`src/rtl/vga_sync_decoder.sv`:
```
// Receive-side VGA timing checker: rebuilds pixel X/Y from h_sync/v_sync alone,
// verifies every sync edge against the configured timing and reports lock state,
// timing violations and frame starts.
module vga_sync_decoder #(
    parameter int unsigned PIXEL_DISPLAY_BIT = 9,
    parameter int unsigned H_VISIBLE         = 640,
    parameter int unsigned H_FRONT           = 16,
    parameter int unsigned H_SYNC            = 96,
    parameter int unsigned H_BACK            = 48,
    parameter int unsigned V_VISIBLE         = 480,
    parameter int unsigned V_FRONT           = 10,
    parameter int unsigned V_SYNC            = 2,
    parameter int unsigned V_BACK            = 33,
    parameter bit          SYNC_ACTIVE       = 1'b0
) (
    input  logic                       clock_25,
    input  logic                       reset,
    input  logic                       h_sync,
    input  logic                       v_sync,
    output logic [PIXEL_DISPLAY_BIT:0] rx_x,
    output logic [PIXEL_DISPLAY_BIT:0] rx_y,
    output logic                       rx_display_area,
    output logic                       locked,
    output logic                       frame_start,
    output logic                       h_error,
    output logic                       v_error,
    output logic [7:0]                 error_count
);

    localparam int unsigned CW      = PIXEL_DISPLAY_BIT + 1;
    localparam int unsigned H_TOTAL = H_VISIBLE + H_FRONT + H_SYNC + H_BACK;
    localparam int unsigned V_TOTAL = V_VISIBLE + V_FRONT + V_SYNC + V_BACK;

    localparam logic [CW-1:0] HS_START = CW'(H_VISIBLE + H_FRONT);
    localparam logic [CW-1:0] HS_END   = CW'(H_VISIBLE + H_FRONT + H_SYNC);
    localparam logic [CW-1:0] VS_START = CW'(V_VISIBLE + V_FRONT);
    localparam logic [CW-1:0] VS_END   = CW'(V_VISIBLE + V_FRONT + V_SYNC);
    localparam logic [CW-1:0] H_LAST   = CW'(H_TOTAL - 1);
    localparam logic [CW-1:0] V_LAST   = CW'(V_TOTAL - 1);
    localparam logic [CW-1:0] H_VIS    = CW'(H_VISIBLE);
    localparam logic [CW-1:0] V_VIS    = CW'(V_VISIBLE);
    localparam logic [CW-1:0] ONE      = CW'(1);

    typedef enum logic [1:0] {
        StSearchH,
        StSearchV,
        StVerify,
        StLocked
    } state_e;

    state_e        state_q, state_d;
    logic          hs_prev_q, vs_prev_q;
    logic [CW-1:0] hc_q, hc_d;
    logic [CW-1:0] vc_q, vc_d;
    logic [CW-1:0] rx_x_q, rx_y_q;
    logic          h_err_q, h_err_d;
    logic          v_err_q, v_err_d;
    logic [7:0]    err_cnt_q, err_cnt_d;

    // Position of the pixel whose sync samples are on the inputs this cycle
    logic [CW-1:0] pos_x, pos_y;

    logic h_rise, h_fall, v_rise, v_fall;
    logic h_fail, v_fail;

    // Edge detection against the previous sample of each sync
    always_comb begin
        h_rise = (h_sync == SYNC_ACTIVE) && (hs_prev_q != SYNC_ACTIVE);
        h_fall = (h_sync != SYNC_ACTIVE) && (hs_prev_q == SYNC_ACTIVE);
        v_rise = (v_sync == SYNC_ACTIVE) && (vs_prev_q != SYNC_ACTIVE);
        v_fall = (v_sync != SYNC_ACTIVE) && (vs_prev_q == SYNC_ACTIVE);
    end

    // Timing checks: h edges must coincide exactly with their expected columns;
    // v edges may only appear at their expected column/line
    always_comb begin
        h_fail = (h_rise != (hc_q == HS_START)) || (h_fall != (hc_q == HS_END));
        v_fail = (v_rise && !((hc_q == '0) && (vc_q == VS_START))) ||
                 (v_fall && !((hc_q == '0) && (vc_q == VS_END)));
    end

    // Acquisition FSM, realignment and error accounting
    always_comb begin
        state_d   = state_q;
        pos_x     = hc_q;
        pos_y     = vc_q;
        h_err_d   = 1'b0;
        v_err_d   = 1'b0;
        err_cnt_d = err_cnt_q;
        unique case (state_q)
            StSearchH: begin
                if (h_rise) begin
                    pos_x   = HS_START;
                    state_d = StSearchV;
                end
            end
            StSearchV: begin
                if (v_rise) begin
                    if (hc_q == '0) begin
                        pos_y   = VS_START;
                        state_d = StVerify;
                    end else begin
                        state_d = StSearchH;
                    end
                end
            end
            StVerify: begin
                // A v edge that passes the checks is by construction at hc=0, vc=VS_START
                if (h_fail || v_fail) begin
                    state_d = StSearchH;
                end else if (v_rise) begin
                    state_d = StLocked;
                end
            end
            StLocked: begin
                if (h_fail || v_fail) begin
                    state_d = StSearchH;
                    h_err_d = h_fail;
                    v_err_d = v_fail;
                    if (err_cnt_q != 8'hFF) begin
                        err_cnt_d = err_cnt_q + 8'd1;
                    end
                end
            end
            default: state_d = StSearchH;
        endcase
    end

    // Counters advance from the (possibly realigned) current position
    always_comb begin
        hc_d = pos_x + ONE;
        vc_d = pos_y;
        if (pos_x == H_LAST) begin
            hc_d = '0;
            vc_d = (pos_y == V_LAST) ? '0 : pos_y + ONE;
        end
    end

    // State and output registers with synchronous reset
    always_ff @(posedge clock_25) begin
        if (reset) begin
            state_q   <= StSearchH;
            hs_prev_q <= ~SYNC_ACTIVE;
            vs_prev_q <= ~SYNC_ACTIVE;
            hc_q      <= '0;
            vc_q      <= '0;
            rx_x_q    <= '0;
            rx_y_q    <= '0;
            h_err_q   <= 1'b0;
            v_err_q   <= 1'b0;
            err_cnt_q <= 8'd0;
        end else begin
            state_q   <= state_d;
            hs_prev_q <= h_sync;
            vs_prev_q <= v_sync;
            hc_q      <= hc_d;
            vc_q      <= vc_d;
            rx_x_q    <= pos_x;
            rx_y_q    <= pos_y;
            h_err_q   <= h_err_d;
            v_err_q   <= v_err_d;
            err_cnt_q <= err_cnt_d;
        end
    end

    // Status outputs are qualified by lock
    always_comb begin
        locked          = (state_q == StLocked);
        rx_x            = rx_x_q;
        rx_y            = rx_y_q;
        rx_display_area = locked && (rx_x_q < H_VIS) && (rx_y_q < V_VIS);
        frame_start     = locked && (rx_x_q == '0) && (rx_y_q == '0);
        h_error         = h_err_q;
        v_error         = v_err_q;
        error_count     = err_cnt_q;
    end

endmodule

```
`config.mk`:
```
export PLATFORM = asap7
export DESIGN_NAME = vga_sync_decoder
export DESIGN_NICKNAME = d
export VERILOG_FILES = /design/src/rtl/vga_sync_decoder.sv
export SDC_FILE = /design/constraint.sdc
export NUM_CORES = 1
export LEC_CHECK = 0
export ABC_AREA = 1
export BUFFER_PORTS_ARGS = -buffer_cell BUFx2_ASAP7_75t_R
export CORE_MARGIN = 2.5
export CORE_UTILIZATION = 56
export CORNER = TC
export DETAILED_ROUTE_END_ITERATION = 6
export GPL_TIMING_DRIVEN = 0
export PLACE_DENSITY_LB_ADDON = 0.3
export SETUP_SLACK_MARGIN = 2.0
export SKIP_CTS_REPAIR_TIMING = 1
export SLEW_MARGIN = 15
export SYNTH_ARGS = -nofsm -noshare
export SYNTH_HDL_FRONTEND = slang
export SYNTH_SLANG_ARGS = --single-unit
export TNS_END_PERCENT = 1
```
`constraint.sdc`:
```
# times in ps, capacitances in fF
create_clock -name clock_25 -period 360 [get_ports clock_25]
set_input_delay 54 -clock clock_25 [delete_from_list [all_inputs] [get_ports clock_25]]
set_output_delay 54 -clock clock_25 [all_outputs]
set_load 0.5 [all_outputs]
```
# [Yosys cells after proc, flatten, opt, wreduce, memory -nomap -nowiden]
# Cells that the tools add are included.
[word_totals] input_bits=4 output_inout_bits=33 regBits=54 elab_cells=76
[classes] eq_ne=16 addsub=3 muxes=14 order_cmp=2 reduce_logical=25 bitwise_logic=6
[op_table] operator="$mux W10" n=7
[op_table] operator="$eq A10 B10 Y1 const B" n=4
[op_table] operator="$logic_not A10 Y1" n=3
[op_table] operator="$add A10 B1 Y10 const B" n=2
[op_table] operator="$eq A10 B9 Y1 const B" n=2
[op_table] operator="$logic_and A1 B1 Y1" n=12
[op_table] operator="$mux W2" n=6
[op_table] operator="$lt A10 B10 Y1 const B" n=1
[op_table] operator="$lt A10 B9 Y1 const B" n=1
[op_table] operator="$add A8 B1 Y8 const B" n=1
[op_table] operator="$ne A8 B8 Y1 const B" n=1
[op_table] operator="$pmux W2 S4" n=1
[op_table] operator="$not A1 Y1" n=6
[op_table] operator="$eq A2 B2 Y1 const B" n=2
[op_table] operator="$ne A2 B2 Y1 const B" n=2
[op_table] operator="$reduce_and A4 Y1" n=1
[op_table] operator="$logic_or A1 B1 Y1" n=3
[op_table] operator="$ne A3 B3 Y1 const B" n=1
[op_table] operator="$reduce_and A3 Y1" n=1
[op_table] operator="$reduce_or A3 Y1" n=1
[op_table] operator="$eq A2 B1 Y1 const B" n=1
[op_table] operator="$logic_not A1 Y1" n=2
[op_table] operator="$logic_not A2 Y1" n=1
[op_table] operator="$ne A1 B1 Y1" n=2
[op_table] operator="2 further kinds" n=2

# [Depth between registers and ports, before layout]
# Gate-level depths: netlist of run 1.
[depth] depth_word=8 mapped_depth=13 depth_no_buf=12

# [Worst setup path after synthesis of run 1]
# No wires, ideal clock.
[synth_path] kind="register -> register" start="register hc_q[0]" end="register vc_q[3]" arrival_time_ps=296.8 required_time_ps=339.9 slack_ps=43.1 n_path_buf=0 synth_period_minus_slack_ps=316.9 stages_incl_launch_ff=12 cell_sequence="DFFHQNx1 NAND2x1 NOR2x2 NAND3x2 NOR2x2 NAND2x2 NAND2x2 NOR2x2 AND2x4 NAND2x2 NAND2x1 AND3x2"
[synth_between] elab_chain_len=7 elab_cells_between_ends=11 classes_between="1 x add/sub; 2 x eq/ne; 7 x mux; 1 x reduce/logical"
[synth_lines] element="from (decl)" line="53" text="logic [CW-1:0] hc_q, hc_d;"
[synth_lines] element="from (signal assigned)" line="145" text="hc_q <= '0;"
[synth_lines] element="from (signal assigned)" line="156" text="hc_q <= hc_d;"
[synth_lines] element="$logic_not A10 Y1" line="99" text="if (hc_q == '0) begin"
[synth_lines] element="$mux W10" line="99"
[synth_lines] element="$mux W10" line="98" text="if (v_rise) begin"
[synth_lines] element="$mux W10" line="90" text="unique case (state_q)"
[synth_lines] element="$add A10 B1 Y10 or $eq A10 B10 Y1 (tied branches)" line="135" text="vc_d = (pos_y == V_LAST) ? '0 : pos_y + ONE;"
[synth_lines] element="$mux W10" line="135"
[synth_lines] element="$mux W10 *" line="133" text="if (pos_x == H_LAST) begin"
[synth_lines] element="to (signal assigned)" line="157" text="vc_q <= vc_d;"
[synth_lines] element="to (decl)" line="54" text="logic [CW-1:0] vc_q, vc_d;"
# Every way passes the cells marked *; elsewhere a longest branch is shown, timed or not.
# A chain may end at the register's enable or synchronous reset.

# [Final worst setup path of run 1]
[layout_path] start="register hc_q[4]" end="register err_cnt_q[0] (netlist: error_count[0])"
[layout_between] elab_chain_len=7 elab_cells_between_ends=15 classes_between="4 x eq/ne; 11 x reduce/logical"
[layout_lines] element="$logic_not A10 Y1" line="78, 79"
[layout_lines] element="$logic_and A1 B1 Y1 (on tied branches)" line="78, 79"
[layout_lines] element="$logic_not A1 Y1 (on tied branches)" line="78, 79"
[layout_lines] element="$logic_and A1 B1 Y1 (on tied branches)" line="78, 79"
[layout_lines] element="$logic_or A1 B1 Y1" line="78" text="v_fail = (v_rise && !((hc_q == '0) && (vc_q == VS_START))) ||"
[layout_lines] element="$logic_or A1 B1 Y1 *" line="116" text="if (h_fail || v_fail) begin"
[layout_lines] element="$reduce_and A3 Y1 (no line) *"
[layout_lines] element="to (signal assigned)" line="162" text="err_cnt_q <= err_cnt_d;"
[layout_lines] element="to (decl)" line="58" text="logic [7:0] err_cnt_q, err_cnt_d;"
# Marked as above.

==> impl_metrics.env, run 1 <==
export IMPL_first_pass_iters=2
export IMPL_synth_top_cell_by_area="DFFHQNx1"
export IMPL_ys_types=33
export IMPL_fin_nets=422
export IMPL_die_width_um=13.9
export IMPL_ios=37
export IMPL_final_antenna_net_count=0
export IMPL_io_buffers=36
export IMPL_report_final_slew_viol_count=0
export IMPL_grt_util_m4_pct=2.17
export IMPL_fin_crit_sh_pct=96.2
export IMPL_finalSetupViolations=0
export IMPL_wl_m2_um=311
export IMPL_ys_top_cells_by_area="DFFHQNx1, NOR2x1, INVx1"
export IMPL_dieArea_sq_um=195
export IMPL_endpoint_kind="register"
export IMPL_max_freq_mhz=2890
export IMPL_gr_usage_m3_pct=10.2
export IMPL_vias_per_cell=6.20
export IMPL_min_path_type="in -> reg"
export IMPL_drv_cap=0
export IMPL_clock_skew_ps=7.57
export IMPL_design_area_sq_um=50.5
export IMPL_path_clk_slew_ps=49
export IMPL_status="finished clean"
export IMPL_synth_seq_cells=54
export IMPL_via_count=2993
export IMPL_rsz0062_at_grt="no"
export IMPL_num_rows=32
export IMPL_peakVddDrop_v=0.00323
export IMPL_cts_made_buffers=5
export IMPL_wl_m4_um=78
export IMPL_drcViolationCount=0
export IMPL_grt_max_degree=17
export IMPL_cp_max_fo=8
export IMPL_core_area_sq_um=76.5
export IMPL_power_density_mw_per_mm2=9210
export IMPL_setup_tns_final_ps=0
export IMPL_cts_sinks=54
export IMPL_syn_area_per_cell_sq_um=0.121
export IMPL_h_tree_depth=2
export IMPL_crit_type="reg -> reg"
export IMPL_wl_m3_um=383
export IMPL_first_global_vias=2939
export IMPL_tightest_slew_ps=67.3
export IMPL_post_dp_cell_area_sq_um=49.3
export IMPL_cp_required_ps=403
export IMPL_wl_per_cell_um=1.64
export IMPL_clockBufferDepth=2
export IMPL_min_period_ps=346
export IMPL_use_m2_pct=11.2
export IMPL_slew_headroom_pct=79.0
export IMPL_synth_seq_area_share_pct=35.1
export IMPL_drive_gt1_share_pct=27.7
export IMPL_cts_root_buffer_cell="BUFx2"
export IMPL_p_leak_uw=0.0447
export IMPL_dpl_hpwl_um=652
export IMPL_syn_nets=375
export IMPL_synthesis_instances=371
export IMPL_hold_violations=0
export IMPL_diodes=0
export IMPL_grt_busiest_layer="M2"
export IMPL_grt_ovfl_total=0
export IMPL_cts_tree="done"
export IMPL_fin_cells=483
export IMPL_yosys_warnings=1
export IMPL_drt_initial_drc_count=68
export IMPL_gp_congestion=0.545
export IMPL_routed_wl_um=794
export IMPL_synth_top_area_share_pct=35.1
export IMPL_insertion_delay_ps=60
export IMPL_grt_pass1_wl_um=1320
export IMPL_grt_usage_pct=5.12
export IMPL_critPathArrivalTime_ps=389
export IMPL_start_util_pct=58.6
export IMPL_dp_cells=471
export IMPL_die_height_um=13.9
export IMPL_area_delta_synth_final_pct=12.7
export IMPL_synth_area_sq_um=44.8
export IMPL_crit_path_start_kind="register"
[kinds of logic (layout without fill, tap and decap cells)]
group                  after synthesis  count (layout)  synth area share (%)
buffers and inverters               85             133                  9.17
AND/OR/NAND/NOR                    164             164                  37.9
flip-flops                          54              54                  35.1
AO/OA/AOI/OAI                       58              58                  14.2
XOR/XNOR                            10              10                  3.61
[worst max-delay path, stage by stage, from the launching register on]
cell and delay [ps]:
DFFHQNx1 76, INVx1 30, NAND2x1 31, NOR3x1 24, NAND3x1 19, NAND2x1 12, NAND2x1 26, NOR2x2 24
INVx2 16, NAND2x2 19, OR3x1 36, AOI21x1 13
[where the power goes]
part	internal [uW]	switching, uW
Clock	38.7	56.2
Sequential	201	14.7
Combinational	60.9	93.5
Total	301	164
[state kept, by name (all words and copies together) (netlist names)]
signal	flops
rx_x	10
v_error	1
error_count	8
vc_q	10
hs_prev_q	1
hc_q	10
rx_y	10
h_error	1
vs_prev_q	1
state_q	2
[metal layers]
layer / vias to the layer above / share of wire (%)
M4: 27 / 9.8
M6: 0 / 0
M7: - / 0
M2: 1558 / 39
M1: 1255 / -
M5: 0 / 2.6
M3: 153 / 48
[path summary, 6_finish.rpt]
| path | start | endpoint | slack [ps] | cells past startpoint |
|---|---|---|---|---|
| min reg2reg | vc_q[9] | rx_y[9] | 65 | 2 |
| min | h_sync | hs_prev_q | 12 | 2 |
| max | hc_q[4] | error_count[0] | 14 | 11 |
| max reg2reg | hc_q[4] | error_count[0] | 14 | 11 |
[cell usage after synthesis (all sizes together)]
library cell	n
AND5	3
BUF	7
NOR3	11
XNOR2	1
OAI21	11
NAND2	39
NOR2	44
OR2	3
AOI21	22
OAI22	1
AND4	5
NAND3	10
AND3	19
XOR2	9
OA21	6
OR3	9
INV	78
AOI211	1
AO21	13
AND2	19
OR4	2
OA211	4
DFFHQN	54
[per-stage QoR]
step	total power [uW]	worst slack, ps	util (%)	hold WS (ps)
2_1_floorplan	353	43.1	-	64.7
3_3_place_gp	374	22.2	64.5	66.9
3_5_place_dp	376	19.9	64.5	68.0
4_1_cts	464	14.1	65.6	13.0
5_1_grt	483	2.23	66.0	10.1
6_report	465	13.8	66.0	12.4
[final cells by class]
| cell class | count | area [sq um] |
|---|---|---|
| Buffer | 7 | 0.598 |
| Clock buffer | 7 | 0.773 |
| Clock inverter | 1 | 0.0729 |
| Fill cell | 390 | 26.0 |
| Inverter | 78 | 3.51 |
| Multi-Input combinational cell | 232 | 25.0 |
| Sequential cell | 54 | 15.7 |
| Tap cell | 64 | 1.87 |
| Timing Repair Buffer | 40 | 2.97 |
[layout by cell type (no fill, tap or decap), types with 2 or more instances in the layout]
master,count
OR2x2,3
XOR2x2,8
OA211x2,4
INVx1,72
NAND3x1,9
INVx3,2
AND2x2,18
OAI21x1,11
NOR2x1,38
NOR2x2,6
BUFx2,46
NOR3x1,11
AOI21x1,22
OA21x2,6
AND3x1,18
OR4x1,2
BUFx3,5
DFFHQNx1,54
NAND2x1,33
INVx2,5
BUFx10,2
AND5x1,3
NAND2x2,6
AND4x1,5
OR3x1,9
AO21x1,13
(Power assumes the default switching activity.)
==> run 2: changes to the inputs <==
--- a/config.mk
+++ b/config.mk
@@ -7,7 +7,6 @@
 export LEC_CHECK = 0
 export ABC_AREA = 1
 export BUFFER_PORTS_ARGS = -buffer_cell BUFx2_ASAP7_75t_R
-export CORE_MARGIN = 2.5
 export CORE_UTILIZATION = 56
 export CORNER = TC
 export DETAILED_ROUTE_END_ITERATION = 6
==> impl_metrics.env, run 2 (synthesis gave the netlist of run 1 again) <==
export IMPL_peakVddDrop_v=0.00330
export IMPL_slew_headroom_pct=78.8
export IMPL_hold_violations=0
export IMPL_ios=37
export IMPL_power_switching_uw=172
export IMPL_p_leak_uw=0.0448
export IMPL_drv_cap=0
export IMPL_die_height_um=10.9
export IMPL_cts_root_buffer_cell="BUFx2"
export IMPL_p_sw_share_pct=35.6
export IMPL_design_area_sq_um=50.7
export IMPL_setup_tns_final_ps=0
export IMPL_fin_crit_sh_pct=95.8
export IMPL_dp_slack_ps=19.5
export IMPL_cts_sinks=54
export IMPL_mostFrequentLayoutCells="INVx1, DFFHQNx1, BUFx2"
export IMPL_fin_nets=422
export IMPL_via_count=2981
export IMPL_grt_pass1_wl_um=1280
export IMPL_start_util_pct=58.2
export IMPL_die_width_um=10.9
export IMPL_hold_depth=2
export IMPL_wl_m4_um=58
export IMPL_cts_tree="done"
export IMPL_finalPower_uw=482
export IMPL_drcViolationCount=0
export IMPL_insertion_delay_ps=62
export IMPL_clockBufferDepth=2
export IMPL_wl_m3_um=358
export IMPL_core_area_sq_um=77.0
export IMPL_final_common_cell="INVx1"
export IMPL_reg2reg_depth=11
export IMPL_finalSetupViolations=0
export IMPL_gp_congestion=0.540
export IMPL_power_density_mw_per_mm2=9510
export IMPL_final_antenna_net_count=0
export IMPL_tightest_slew_ps=67.8
export IMPL_drt_initial_drc_count=94
export IMPL_cp_max_fo=8
export IMPL_vias_per_cell=6.17
export IMPL_clock_skew_ps=7.37
export IMPL_grt_usage_pct=8.08
export IMPL_area_delta_synth_final_pct=13.1
export IMPL_critPathArrivalTime_ps=389
export IMPL_min_period_ps=345
export IMPL_num_rows=32
export IMPL_p_int_uw=310
export IMPL_io_buffers=36
export IMPL_diodes=0
export IMPL_dieArea_sq_um=120
export IMPL_crit_type="reg -> reg"
export IMPL_rsz0062_at_grt="no"
export IMPL_routed_wl_um=754
export IMPL_dpl_hpwl_um=599
export IMPL_h_tree_depth=2
export IMPL_pwr_share_clk_pct=22.5
export IMPL_power_frac_comb_pct=32.8
export IMPL_post_dp_cell_area_sq_um=49.3
export IMPL_grt_ovfl_total=0
export IMPL_wl_per_cell_um=1.56
export IMPL_fillers=410
export IMPL_min_path_type="in -> reg"
export IMPL_path_clk_slew_ps=55
export IMPL_cp_required_ps=405
export IMPL_grt_max_degree=19
export IMPL_finalWorstSetupSlack_ps=15.1
export IMPL_status="finished clean"
export IMPL_max_freq_mhz=2900
export IMPL_first_global_vias=2828
export IMPL_wl_m2_um=317
export IMPL_drive_gt1_share_pct=27.7
export IMPL_cts_made_buffers=5
export IMPL_report_final_slew_viol_count=0
export IMPL_crit_path_start_kind="register"
export IMPL_seq_power_share_pct=44.7
export IMPL_endpoint_kind="register"
export IMPL_first_pass_iters=4
-- run 2: cell types whose count changed in the layout (fill, tap and decap cells not counted) --
| cell | before | now |
|---|---|---|
| BUFx24 | 0 | 1 |
| INVx6 | 0 | 1 |
| INVx3 | 2 | 1 |
| INVx5 | 0 | 1 |
| BUFx10 | 2 | 0 |
-- run 2: per-layer routing --
metal  global-route usage [%]  vias up  share of wire, %
M1                          -     1254                 -
M2                       18.9     1580                42
M3                       15.8      125                47
M4                       2.39       22               7.7
M5                       2.21        0               2.7
M6                          0        0                 0
M7                          0        -                 0
-- run 2: power by group through the flow --
stage / clock network, uW / registers [uW] / logic (uW)
floorplan: 0 / 223 / 130
CTS: 111 / 216 / 152
detailed placement: 0 / 225 / 151
finish: 109 / 215 / 158
global route: 115 / 217 / 166
global placement: 0 / 224 / 149
-- run 2: worst paths after layout --
| kind | start | to | slack (ps) |
|---|---|---|---|
| max | hc_q[2] | error_count[0] | 15 |
| min | h_sync | hs_prev_q | 11 |
| max reg2reg | hc_q[2] | error_count[0] | 15 |
| min reg2reg | vc_q[1] | rx_y[1] | 65 |
-- run 2: metrics by stage --
stage / util [%] / hold slack [ps] / instances
after CTS: 65.4 / 9.24 / 479
final: 65.9 / 10.5 / 483
after floorplan: - / 64.7 / 371
after global placement: 64.1 / 67.8 / 471
after global routing: 65.9 / 6.00 / 483
after detailed placement: 64.1 / 68.2 / 471
-- run 2: critical path: stages, from the launching register on --
cell      delay, ps
DFFHQNx1         74
NAND2x1          27
NOR2x2           24
NAND3x2          30
BUFx3            25
OAI21x1          10
NAND2x1          25
NOR2x2           26
INVx2            16
NAND2x2          19
OR3x1            37
AOI21x1          12
-- run 2: layout make-up --
class,instances,area (sq um),share of cell area [%]
buffer,7,0.598,1.18
multi-input combinational,232,25.0,49.3
clock inverter,2,0.219,0.431
clock buffer,6,0.802,1.58
timing repair buffer,40,2.97,5.87
inverter,78,3.51,6.93
sequential,54,15.7,31.1
tap,64,1.87,3.68
==> run 3: changes to the inputs <==
--- a/config.mk
+++ b/config.mk
@@ -7,7 +7,7 @@
 export LEC_CHECK = 0
 export ABC_AREA = 1
 export BUFFER_PORTS_ARGS = -buffer_cell BUFx2_ASAP7_75t_R
-export CORE_UTILIZATION = 56
+export CORE_UTILIZATION = 50
 export CORNER = TC
 export DETAILED_ROUTE_END_ITERATION = 6
 export GPL_TIMING_DRIVEN = 0
==> impl_metrics.env, run 3 (synthesis gave the netlist of run 1 again) <==
export IMPL_wl_m3_um=377
export IMPL_r2r_slack_ps=16
export IMPL_fin_nets=426
export IMPL_slew_headroom_pct=79.1
export IMPL_fin_crit_sh_pct=95.6
export IMPL_die_height_um=11.5
export IMPL_timing_rr_start="hc_q[3]"
export IMPL_status="finished clean"
export IMPL_dieArea_sq_um=132
export IMPL_min_period_ps=344
export IMPL_cts_sinks=54
export IMPL_start_util_pct=52.0
export IMPL_diodes=0
export IMPL_endpoint_kind="register"
export IMPL_drt_initial_drc_count=71
export IMPL_peakVddDrop_v=0.00308
export IMPL_core_area_sq_um=86.3
export IMPL_design_area_sq_um=51.2
export IMPL_first_global_vias=2821
export IMPL_gp_congestion=0.534
export IMPL_cts_root_buffer_cell="BUFx2"
export IMPL_clock_skew_ps=8.93
export IMPL_fillers=502
export IMPL_h_tree_depth=2
export IMPL_ios=37
export IMPL_fin_cells=491
export IMPL_via_count=3010
export IMPL_report_final_slew_viol_count=0
export IMPL_reg2reg_depth=12
export IMPL_critPathArrivalTime_ps=390
export IMPL_multi_input_area_sq_um=25.0
export IMPL_rsz0062_at_grt="yes"
export IMPL_dp_slack_ps=15.3
export IMPL_wl_m2_um=313
export IMPL_wl_per_cell_um=1.55
export IMPL_drive_gt1_share_pct=28.4
export IMPL_critPathLaunch="hc_q[3]"
export IMPL_tightest_slew_ps=66.8
export IMPL_die_width_um=11.5
export IMPL_cp_max_fo=8
export IMPL_cp_required_ps=405
export IMPL_routed_wl_um=762
export IMPL_io_buffers=36
export IMPL_p_leak_uw=0.0456
export IMPL_hold_depth=2
export IMPL_finalWorstSetupSlack_ps=15.7
export IMPL_num_rows=34
export IMPL_mostFrequentLayoutCells="INVx1, DFFHQNx1, BUFx2"
export IMPL_final_antenna_net_count=0
export IMPL_vias_per_cell=6.13
export IMPL_dp_cells=475
export IMPL_insertion_delay_ps=62
export IMPL_grt_pass1_wl_um=1240
export IMPL_max_freq_mhz=2900
export IMPL_slowest_delay_ps=74
export IMPL_drcViolationCount=0
export IMPL_area_delta_synth_final_pct=14.2
export IMPL_crit_chain="NAND2x1, NOR2x2, INVx2, NOR3x1, NOR2x1, NAND2x1, NOR2x2, INVx2, NAND2x2, INVx3, AO21x1, AOI21x1"
export IMPL_min_path_type="in -> reg"
export IMPL_post_dp_cell_area_sq_um=49.4
export IMPL_cts_tree="done"
export IMPL_final_common_cell="INVx1"
export IMPL_worstHoldStart="v_sync"
export IMPL_dpl_hpwl_um=602
export IMPL_path_clk_slew_ps=56
export IMPL_power_density_mw_per_mm2=9500
export IMPL_grt_usage_pct=7.10
export IMPL_finalSetupViolations=0
export IMPL_seq_area_sq_um=15.7
export IMPL_crit_type="reg -> reg"
export IMPL_min_to="vs_prev_q"
export IMPL_grt_ovfl_total=0
export IMPL_cp_slowest_cell="DFFHQNx1"
export IMPL_drv_cap=0
export IMPL_wl_m4_um=50
export IMPL_crit_path_start_kind="register"
export IMPL_hold_violations=0
export IMPL_grt_max_degree=19
export IMPL_first_pass_iters=2
export IMPL_reg2reg_to="error_count[1]"
export IMPL_cts_made_buffers=5
export IMPL_clockBufferDepth=2
-- run 3: cell types whose count changed in the layout (fill, tap and decap cells not counted) --
cell    previous run  this run
BUFx3              5         8
BUFx6f             1         2
-- run 3: where the power goes --
group | leakage (uW) | internal, uW | switching, uW
combinational | 0.0323 | 67.1 | 95.5
sequential | 0.0119 | 201 | 14.1
clock | 0.00134 | 45.9 | 62.5
total | 0.0456 | 314 | 172
-- run 3: cell type report --
type / count / share of cell area [%]
Clock inverter: 2 / 0.427
Sequential cell: 54 / 30.7
Multi-Input combinational cell: 232 / 48.8
Clock buffer: 6 / 1.57
Buffer: 7 / 1.17
Timing Repair Buffer: 44 / 6.60
Inverter: 78 / 6.86
Tap cell: 68 / 3.87
-- run 3: critical path, delay by kind of cell (launching register included) --
kind | cells | cell delay [ps]
and+or+nand+nor | 7 | 152
DFF | 1 | 74
buffers and inverters | 3 | 57
AOI/OAI and AO/OA | 2 | 39
-- run 3: stage by stage --
stage | TNS [ps] | hold WS, ps | utilization (%) | total power, uW
CTS | 0 | 9.35 | 58.5 | 477
global placement | 0 | 67.7 | 57.3 | 374
detailed placement | 0 | 69.5 | 57.3 | 375
global route | -8.53 | 7.03 | 59.4 | 501
finish | 0 | 10.9 | 59.4 | 487
floorplan | 0 | 64.7 | - | 353
-- run 3: worst max-delay path by stage --
stage                     endpoint  slack, ps  cells after the start
floorplan                  vc_q[3]         43                     11
global placement           vc_q[3]         21                     11
detailed placement         vc_q[3]         15                     11
CTS                        vc_q[3]          8                     11
global route        error_count[1]         -2                     12
finish              error_count[1]         16                     12
-- run 3: metal layers --
metal  share of wire, %  global-route usage, %
M5                  2.6                   1.77
M7                    0                      0
M2                   41                   16.5
M4                  6.6                   1.53
M3                   49                   14.6
M6                    0                      0
